File: src/rtl/nibble_serial_adder_ctrl_if.sv
// Start/busy/done handshake and operand/result bus for nibble_serial_adder_ctrl.
// The sub signal exists only when SERIAL_ADDER_SUB_EN is defined.
interface nibble_serial_adder_ctrl_if #(
  parameter int WIDTH = 16
);
  logic             start;
  logic [WIDTH-1:0] a;
  logic [WIDTH-1:0] b;
  logic             c_in;
`ifdef SERIAL_ADDER_SUB_EN
  logic             sub;
`endif
  logic             busy;
  logic             done;
  logic [WIDTH-1:0] s;
  logic             c_out;

  modport master (
    output start, a, b, c_in,
`ifdef SERIAL_ADDER_SUB_EN
    output sub,
`endif
    input  busy, done, s, c_out
  );

  modport slave (
    input  start, a, b, c_in,
`ifdef SERIAL_ADDER_SUB_EN
    input  sub,
`endif
    output busy, done, s, c_out
  );
endinterface

File: src/rtl/nibble_serial_adder_ctrl.sv
// WIDTH-bit adder built from one SLICE-bit slice reused over WIDTH/SLICE cycles, LSB slice first.
// Optional SERIAL_ADDER_SUB_EN adds a sub request bit that turns the operation into a-b.
module nibble_serial_adder_ctrl #(
  parameter int WIDTH = 16,
  parameter int SLICE = 4
) (
  input logic                    clk,
  input logic                    rst,
  nibble_serial_adder_ctrl_if.slave bus
);
  localparam int N  = WIDTH / SLICE;
  localparam int CW = (N > 1) ? $clog2(N) : 1;

  typedef enum logic [1:0] {
    IDLE = 2'd0,
    RUN  = 2'd1,
    DONE = 2'd2
  } state_t;

  state_t           state;
  state_t           state_nxt;
  logic [CW-1:0]    cnt;
  logic [WIDTH-1:0] a_reg;
  logic [WIDTH-1:0] b_reg;
  logic [WIDTH-1:0] work_reg;
  logic [WIDTH-1:0] work_nxt;
  logic [WIDTH-1:0] s_reg;
  logic             carry_reg;
  logic             c_out_reg;
  logic             sub_reg;
  logic             sub_in;
  logic [SLICE-1:0] a_sl;
  logic [SLICE-1:0] b_sl;
  logic [SLICE:0]   sl_sum;
  logic             accept;
  logic             last;
  logic             busy;
  logic             done;

`ifdef SERIAL_ADDER_SUB_EN
  assign sub_in = bus.sub;
`else
  assign sub_in = 1'b0;
`endif

  // A request is only taken outside RUN; in DONE it restarts immediately.
  assign accept = bus.start && (state != RUN);
  assign last   = (cnt == CW'(N - 1));

  always_comb begin
    a_sl     = a_reg[cnt*SLICE +: SLICE];
    b_sl     = sub_reg ? ~b_reg[cnt*SLICE +: SLICE] : b_reg[cnt*SLICE +: SLICE];
    sl_sum   = {1'b0, a_sl} + {1'b0, b_sl} + {{SLICE{1'b0}}, carry_reg};
    work_nxt = work_reg;
    work_nxt[cnt*SLICE +: SLICE] = sl_sum[SLICE-1:0];
  end

  always_ff @(posedge clk or posedge rst) begin
    if (rst) begin
      state <= IDLE;
    end else begin
      state <= state_nxt;
    end
  end

  always_comb begin
    state_nxt = state;
    case (state)
      IDLE:    if (bus.start) state_nxt = RUN;
      RUN:     if (last) state_nxt = DONE;
      DONE:    state_nxt = bus.start ? RUN : IDLE;
      default: state_nxt = IDLE;
    endcase
  end

  always_comb begin
    busy = 1'b0;
    done = 1'b0;
    case (state)
      RUN:     busy = 1'b1;
      DONE:    done = 1'b1;
      default: ;
    endcase
  end

  always_ff @(posedge clk or posedge rst) begin
    if (rst) begin
      a_reg     <= '0;
      b_reg     <= '0;
      work_reg  <= '0;
      s_reg     <= '0;
      carry_reg <= 1'b0;
      c_out_reg <= 1'b0;
      sub_reg   <= 1'b0;
      cnt       <= '0;
    end else if (accept) begin
      a_reg     <= bus.a;
      b_reg     <= bus.b;
      sub_reg   <= sub_in;
      carry_reg <= sub_in ? 1'b1 : bus.c_in;
      cnt       <= '0;
    end else if (state == RUN) begin
      work_reg  <= work_nxt;
      carry_reg <= sl_sum[SLICE];
      cnt       <= cnt + CW'(1);
      if (last) begin
        s_reg     <= work_nxt;
        c_out_reg <= sl_sum[SLICE];
      end
    end
  end

  assign bus.busy  = busy;
  assign bus.done  = done;
  assign bus.s     = s_reg;
  assign bus.c_out = c_out_reg;
endmodule

File: src/flat_wrapper.sv
// flat-port wrapper written by rule: the top's interface ports become plain ports
module nibble_serial_adder_ctrl_flat 
#(
  parameter int WIDTH = 16,
  parameter int SLICE = 4
)
  (clk, rst, bus_start, bus_a, bus_b, bus_c_in, bus_busy, bus_done, bus_s, bus_c_out);
  nibble_serial_adder_ctrl_if #(.WIDTH(WIDTH)) bus_i ();
  input logic clk;
  input logic rst;
  input wire logic [$bits(bus_i.start)-1:0] bus_start;
  input wire logic [$bits(bus_i.a)-1:0] bus_a;
  input wire logic [$bits(bus_i.b)-1:0] bus_b;
  input wire logic [$bits(bus_i.c_in)-1:0] bus_c_in;
  output wire logic [$bits(bus_i.busy)-1:0] bus_busy;
  output wire logic [$bits(bus_i.done)-1:0] bus_done;
  output wire logic [$bits(bus_i.s)-1:0] bus_s;
  output wire logic [$bits(bus_i.c_out)-1:0] bus_c_out;
  assign bus_i.start = bus_start;
  assign bus_i.a = bus_a;
  assign bus_i.b = bus_b;
  assign bus_i.c_in = bus_c_in;
  assign bus_busy = bus_i.busy;
  assign bus_done = bus_i.done;
  assign bus_s = bus_i.s;
  assign bus_c_out = bus_i.c_out;
  nibble_serial_adder_ctrl #(.WIDTH(WIDTH), .SLICE(SLICE)) u_core (.clk(clk), .rst(rst), .bus(bus_i));
endmodule
File: config.mk
export PLATFORM = asap7
export DESIGN_NAME = nibble_serial_adder_ctrl_flat
export DESIGN_NICKNAME = d
export VERILOG_FILES = /design/src/rtl/nibble_serial_adder_ctrl_if.sv /design/src/rtl/nibble_serial_adder_ctrl.sv /design/src/flat_wrapper.sv
export SDC_FILE = /design/constraint.sdc
export NUM_CORES = 1
export LEC_CHECK = 0
export BUFFER_PORTS_ARGS = -buffer_cell BUFx4_ASAP7_75t_R
export CELL_PAD_IN_SITES_DETAIL_PLACEMENT = 1
export CELL_PAD_IN_SITES_GLOBAL_PLACEMENT = 1
export CORE_ASPECT_RATIO = 0.7
export CORE_MARGIN = 1
export CORE_UTILIZATION = 46
export CORNER = WC
export DETAILED_ROUTE_END_ITERATION = 8
export PLACE_DENSITY = 0.91
export SYNTH_ARGS = -nofsm -noshare
export SYNTH_HDL_FRONTEND = slang
export SYNTH_SLANG_ARGS = --single-unit
File: constraint.sdc
# times in ps, capacitances in fF
create_clock -name clk -period 1180 [get_ports clk]
set_input_delay 118 -clock clk [delete_from_list [all_inputs] [get_ports clk]]
set_output_delay 118 -clock clk [all_outputs]
set_load 1 [all_outputs]
==> results of run 1 <==
-- worst max-delay path: stages, from the launching register on --
cell	delay (ps)
DFFASRHQNx1	190
INVx3	73
OA211x2	84
AO21x1	44
FAx1	48
INVx1	35
FAx1	109
AND2x2	60
AOI21x1	19
-- placed cells by master (no fill, tap or decap), types with 6 or more instances in the layout --
master / count
INVx1: 30
AO211x2: 6
NOR2x1: 20
OA21x2: 30
AO21x1: 22
AOI21x1: 23
NAND2x1: 38
DFFASRHQNx1: 66
BUFx2: 8
TIEHIx1: 66
BUFx4: 63
AND2x2: 23
OA211x2: 10
-- final cells by class --
class / instances / area [µm²] / area share, %
clock buffer: 13 / 1.341 / 2.227
inverter: 33 / 1.516 / 2.517
sequential: 66 / 25.02 / 41.53
tie: 66 / 2.887 / 4.792
timing repair buffer: 59 / 5.876 / 9.753
clock inverter: 2 / 0.1458 / 0.2420
multi-input combinational: 206 / 21.65 / 35.94
tap: 62 / 1.808 / 3.001
-- path summary, 6_finish.rpt --
kind,start,to,slack (ps),cells past startpoint
max in group asynchronous,rst,u_core.b_reg[13],918,3
worst min register to register,u_core.bus.s[13],u_core.bus.s[13],86,1
worst min-delay path,bus_b[15],u_core.b_reg[15],65,3
worst max-delay path,u_core.cnt[0],u_core.bus.s[13],483,8
min in group asynchronous,rst,u_core.b_reg[8],78,2
worst max register to register,u_core.cnt[0],u_core.bus.s[13],483,8
-- power groups by stage --
| stage | sequential [W] | combinational [W] | clock [W] |
|---|---|---|---|
| 2_1_floorplan | 0.000108 | 0.000154 | 0 |
| 3_3_place_gp | 0.000112 | 0.000171 | 0 |
| 4_1_cts | 0.000111 | 0.000175 | 0.0000336 |
| 3_5_place_dp | 0.000113 | 0.000174 | 0 |
| 5_1_grt | 0.000113 | 0.000183 | 0.0000351 |
| 6_report | 0.000112 | 0.000175 | 0.0000331 |
-- routing by layer --
layer	track usage (%)	vias up	part of all wire, %
M4	4.110	34	8.5
M5	2.190	0	3.5
M1	-	1235	-
M2	18.95	1890	41
M6	0	0	0
M7	0	-	0
M3	15.37	196	47
-- per-stage QoR --
step | hold slack, ps | area (µm²)
after global routing | 57.90 | 60.24
after detailed placement | 86.58 | 58.76
after floorplan | 80.51 | 52.79
after global placement | 85.81 | 58.76
final | 65.36 | 60.24
after CTS | 62.38 | 60.24
-- kinds of logic (layout without fill, tap and decap cells) --
logic type               after synthesis  after routing  share of synthesized area, %
other                                  1             66                       0.08757
flip-flops                            66             66                         50.09
buffers and inverters                 53            107                         6.480
AO/OA/AOI/OAI                        106            106                         24.84
XOR/XNOR                               2              2                        0.6421
adder cells (fa/ha/maj)                4              4                         1.343
AND/OR/NAND/NOR                       94             94                         16.52
==> metrics.md, run 1 <==
| Metric | Value |
|---|---|
| HPWL after DPL | ~730 µm |
| Max Fclk | ~1.4 GHz |
| Critical Path Source Type | flip-flop |
| Layout net count | 479 |
| Total Power | around 0.00032 W |
| Worst skew pair latency | roughly 90 ps |
| Die width | 14.46 µm |
| Final period utilization | 59.11% |
| Vias in the first global route | 3224 |
| Primary FF master, synth | DFFASRHQNx1 |
| Drt via density | roughly 6.6 |
| Clock-pin transition on the worst setup and hold timing paths | about 31 ps |
| Setup Crit Path Kind | flip-flop to flip-flop |
| Cell with the most instances after synthesis | DFFASRHQNx1 |
| Final setup vio count | 0 |
| Critical Path Fanout Max | 18 |
| Outcome | complete, no violations |
| Dominant cell type by area after synthesis | DFFASRHQNx1 |
| Max cap viols | 0 |
| CTS Sinks | 66 |
| Avg Cell Area, Syn | about 0.15 µm² |
| Synth cell count leaders | DFFASRHQNx1, NAND2x1, INVx1 |
| Final Util | between 50% and 60% |
| Synth unique cells | 32 |
| Warnings from Yosys | 1 |
| Setup TNS | 0 ps |
| Ports | 55 |
| Seq pwr share | roughly a third |
| Layout Skew | about 7.0 ps |
| Final Max Tran Viols | 0 |
| Synth Register Bits | 66 |
| WL M4 | between 80 and 90 µm |
| Synth top area cells | DFFASRHQNx1, NAND2x1, OA21x2 |
| Gate power share | 54.7% |
| Total Routing Usage GR | 8.255% |
| RSZ-0062 raised after global routing | false |
| Critical Path Sink Type | flip-flop |
| CTS Root Cell | BUFx4 |
| Share of Yosys cell area claimed by the top area cell type | 50.09% |
| Final min period | about 700 ps |
| Worst Hold Class | primary input to flip-flop |
| DP Worst Slack | roughly 490 ps |
| Worst EP required | about 1200 ps |
| Post-synthesis instance total | 326 |
| Clock Path Buffers | 2 |
| Worst Max-Slew Pin Slew | 237.6 ps |
| Slew HR | 25.75% |
| Drt pass-1 iters | 3 |
| Total number of vias | around 3400 |
| Seq/Total Area, Yosys | roughly half |
| H-tree depth | 3 |
| Postcts setup bufs | 0 |
| Asr flop ratio synth | 100.0% |
| Grt ovf | 0 |
| Worst setup margin | ~480 ps |
| Share of cells above drive strength 1 | 34.83% |
| Sw Pwr | between 0.0001 and 0.00015 W |
| Leak Pwr | ~530 nW |
| Cts repair resizes | 0 |
| Die Area | between 150 and 200 µm² |
| IO Port Bufs | 54 |
| Number of buffers created by CTS | 9 |
| Clock power frac | about a tenth |
| M2 WL | between 300 and 400 µm |
| First-pass GRT wire length | 1598 µm |
| CTS tree | done |
| P_int | around 0.00019 W |
| Worst VDD drop | 1.252 mV |
| Final-report hold violation count | 0 |
| Initial DRC Count | between 70 and 80 |
| DR WL M3 | roughly 460 µm |
| Largest net degree at the start of global routing | 40 |
| Sw Share | 38.96% |
| Post-Syn Area | ~50 µm² |
| Routed WL per cell | 1.917 µm |
| Layout area overhead | 20.61% |
| DRT Wirelength | slightly below 1000 µm |
| Die Y | approximately 11 µm |
| Cell Pwr Density | between 5000 and 6000 nW/µm² |
| WP data arrival | approximately 760 ps |
| ANT nets after route | 0 |
| Antenna cells | 0 |
| Fillers | ~760 |
| Initial Utilization | about 48% |
| RePlAce Congestion | 0.5539 |
| CTS Hold Bufs | 0 |
| Post-route insts no fill | ~510 |
| Placed cell count | ~490 |
| Residual DRC | 0 |
| Core Rows | 31 |
| Core area | about 100 µm² |
Power figures use the tool's default switching activity.
==> inputs of run 2 (changes only) <==
--- a/config.mk
+++ b/config.mk
@@ -10,10 +10,10 @@
 export CELL_PAD_IN_SITES_GLOBAL_PLACEMENT = 1
 export CORE_ASPECT_RATIO = 0.7
 export CORE_MARGIN = 1
-export CORE_UTILIZATION = 46
+export CORE_UTILIZATION = 42
 export CORNER = WC
 export DETAILED_ROUTE_END_ITERATION = 8
-export PLACE_DENSITY = 0.91
+export PLACE_DENSITY = 0.88
 export SYNTH_ARGS = -nofsm -noshare
 export SYNTH_HDL_FRONTEND = slang
 export SYNTH_SLANG_ARGS = --single-unit
==> constraint.sdc (replaced) <==
# times in ps, capacitances in fF
create_clock -name clk -period 631 [get_ports clk]
set_input_delay 63.1 -clock clk [delete_from_list [all_inputs] [get_ports clk]]
set_output_delay 63.1 -clock clk [all_outputs]
set_load 1 [all_outputs]
==> metrics.md, run 2 (same netlist as run 1, synthesis figures left out) <==
| Metric | Value |
|---|---|
| Largest net degree at the start of global routing | 53 (+33%) |
| Initial DRC Count | 94 (+19%) |
| CTS Sinks | 66 (unchanged) |
| IO Port Bufs | 54 (unchanged) |
| Outcome | complete, no violations |
| Critical Path Fanout Max | 18 (unchanged) |
| Total Routing Usage GR | 7.442% (-0.81 points) |
| Worst skew pair latency | 92 ps (about the same) |
| Grt ovf | 0 (unchanged) |
| Worst VDD drop | 3.447 mV (+180%) |
| RePlAce Congestion | 0.5383 (-2.8%) |
| Cts repair resizes | 0 (unchanged) |
| Worst Hold Class | primary input to flip-flop |
| Total number of vias | 3257 (-2.9%) |
| Final Max Tran Viols | 0 (unchanged) |
| M3 usage | 13.43% (-1.9 points) |
| Top Usage Layer GRT | M2 |
| Antenna cells | 0 (unchanged) |
| Critical Path Source Type | flip-flop |
| First-pass GRT wire length | 1593 µm (-0.31%) |
| Max Fclk | 1.743 GHz (+22%) |
| CTS tree | done |
| Cell Pwr Density | 9824 nW/µm² (+85%) |
| Worst EP required | 688 ps (-550 ps) |
| DRT Wirelength | 935 µm (-3.8%) |
| Vias in the first global route | 3245 (+0.65%) |
| ANT nets after route | 0 (unchanged) |
| Die Area | 167.2 µm² (+7.9%) |
| Share of cells above drive strength 1 | 35.56% (+0.72 points) |
| Drt via density | 6.312 (-4.6%) |
| Most frequent cells in the layout | DFFASRHQNx1, TIEHIx1, BUFx4 |
| Slew HR | 25.08% (-0.67 points) |
| Max cap viols | 0 (unchanged) |
| HPWL after DPL | 717.1 µm (-1.8%) |
| Hold Slack | 10.25 ps (-55.11 ps) |
| Initial Utilization | 43.26% (-4.8 points) |
| WP data arrival | 631 ps (-125 ps) |
| Clock-pin transition on the worst setup and hold timing paths | 35 ps (+4 ps) |
| Setup TNS | 0 ps (unchanged) |
| Residual DRC | 0 (unchanged) |
| M2 usage | 18.05% (-0.89 points) |
| Number of buffers created by CTS | 9 (unchanged) |
| Final min period | 573.6 ps (-123.9 ps) |
| Ports | 55 (unchanged) |
| Core Rows | 33 (+6.5%) |
| Final setup vio count | 0 (unchanged) |
| Layout net count | 483 (+0.84%) |
| Final period utilization | 90.90% (+32 points) |
| Layout area overhead | 21.75% |
| Die width | 15.03 µm (+4.0%) |
| Worst Max-Slew Pin Slew | 239.7 ps (+2.134 ps) |
| Core area | 115.5 µm² (+11%) |
| Drt pass-1 iters | 4 (+1) |
| Layout Skew | 6.974 ps (-0.009030 ps) |
| Clock Path Buffers | 2 (unchanged) |
| Routed WL per cell | 1.812 µm (-5.5%) |
| Setup Crit Path Kind | flip-flop to flip-flop |
| H-tree depth | 3 (unchanged) |
| Leak Pwr | 542.5 nW (+1.4%) |
| Critical Path Sink Type | flip-flop |
| CTS Root Cell | BUFx4 |
| Final-report hold violation count | 0 (unchanged) |
| RSZ-0062 raised after global routing | false |
| M4 Use GR | 3.103% (-1.0 points) |
| Die Y | 11.12 µm (+3.8%) |
run 2: critical path: stages (launching register included):
cell,delay (ps)
DFFASRHQNx1,103
BUFx6f,43
BUFx2,63
AND2x2,55
AO211x2,45
NAND2x1,31
FAx1,113
AND2x2,60
AOI21x1,19
run 2: worst paths after layout:
path	from	to	slack (ps)	depth (start not counted)
worst max register to register	u_core.cnt[1]	u_core.bus.s[13]	57	8
worst min-delay path	bus_b[15]	u_core.b_reg[15]	10	3
min in group asynchronous	rst	u_core.a_reg[8]	33	2
worst max-delay path	u_core.cnt[1]	u_core.bus.s[13]	57	8
worst min register to register	u_core.bus.s[12]	u_core.bus.s[12]	84	1
max in group asynchronous	rst	u_core.b_reg[9]	434	3
run 2: metal layers:
metal / wire length, µm / vias up
M6: 0 / 0
M7: 0 / -
M5: 25 / 0
M3: 428 / 162
M4: 79 / 31
M2: 402 / 1820
M1: - / 1244
run 2: final cells by class:
cell class,instances,area [µm²]
Sequential cell,66,25.02
Tie cell,66,2.887
Tap cell,66,1.925
Fill cell,770,54.66
Multi-Input combinational cell,206,21.65
Inverter,33,1.516
Clock inverter,4,0.3062
Timing Repair Buffer,63,6.240
Clock buffer,12,1.268
run 2: timing repair:
action	CTS	global route
hold buffers	0	0
setup buffers	0	2
endpoints found under the setup margin	0	4
run 2: power breakdown:
| group | internal [W] | switching (W) |
|---|---|---|
| Combinational | 0.000163 | 0.000166 |
| Sequential | 0.000172 | 0.0000320 |
| Clock | 0.0000297 | 0.0000342 |
run 2: metrics by stage:
stage	instances	power [W]	cell area (µm²)	util [%]	worst slack, ps
5_1_grt	516	0.0006247	60.81	52.66	34.53
3_3_place_gp	498	0.0005286	59.02	51.11	46.20
2_1_floorplan	391	0.0004891	52.79	-	49.80
4_1_cts	514	0.0005996	60.59	52.47	19.51
6_report	516	0.0005974	60.81	52.66	57.39
3_5_place_dp	498	0.0005354	59.02	51.11	25.44
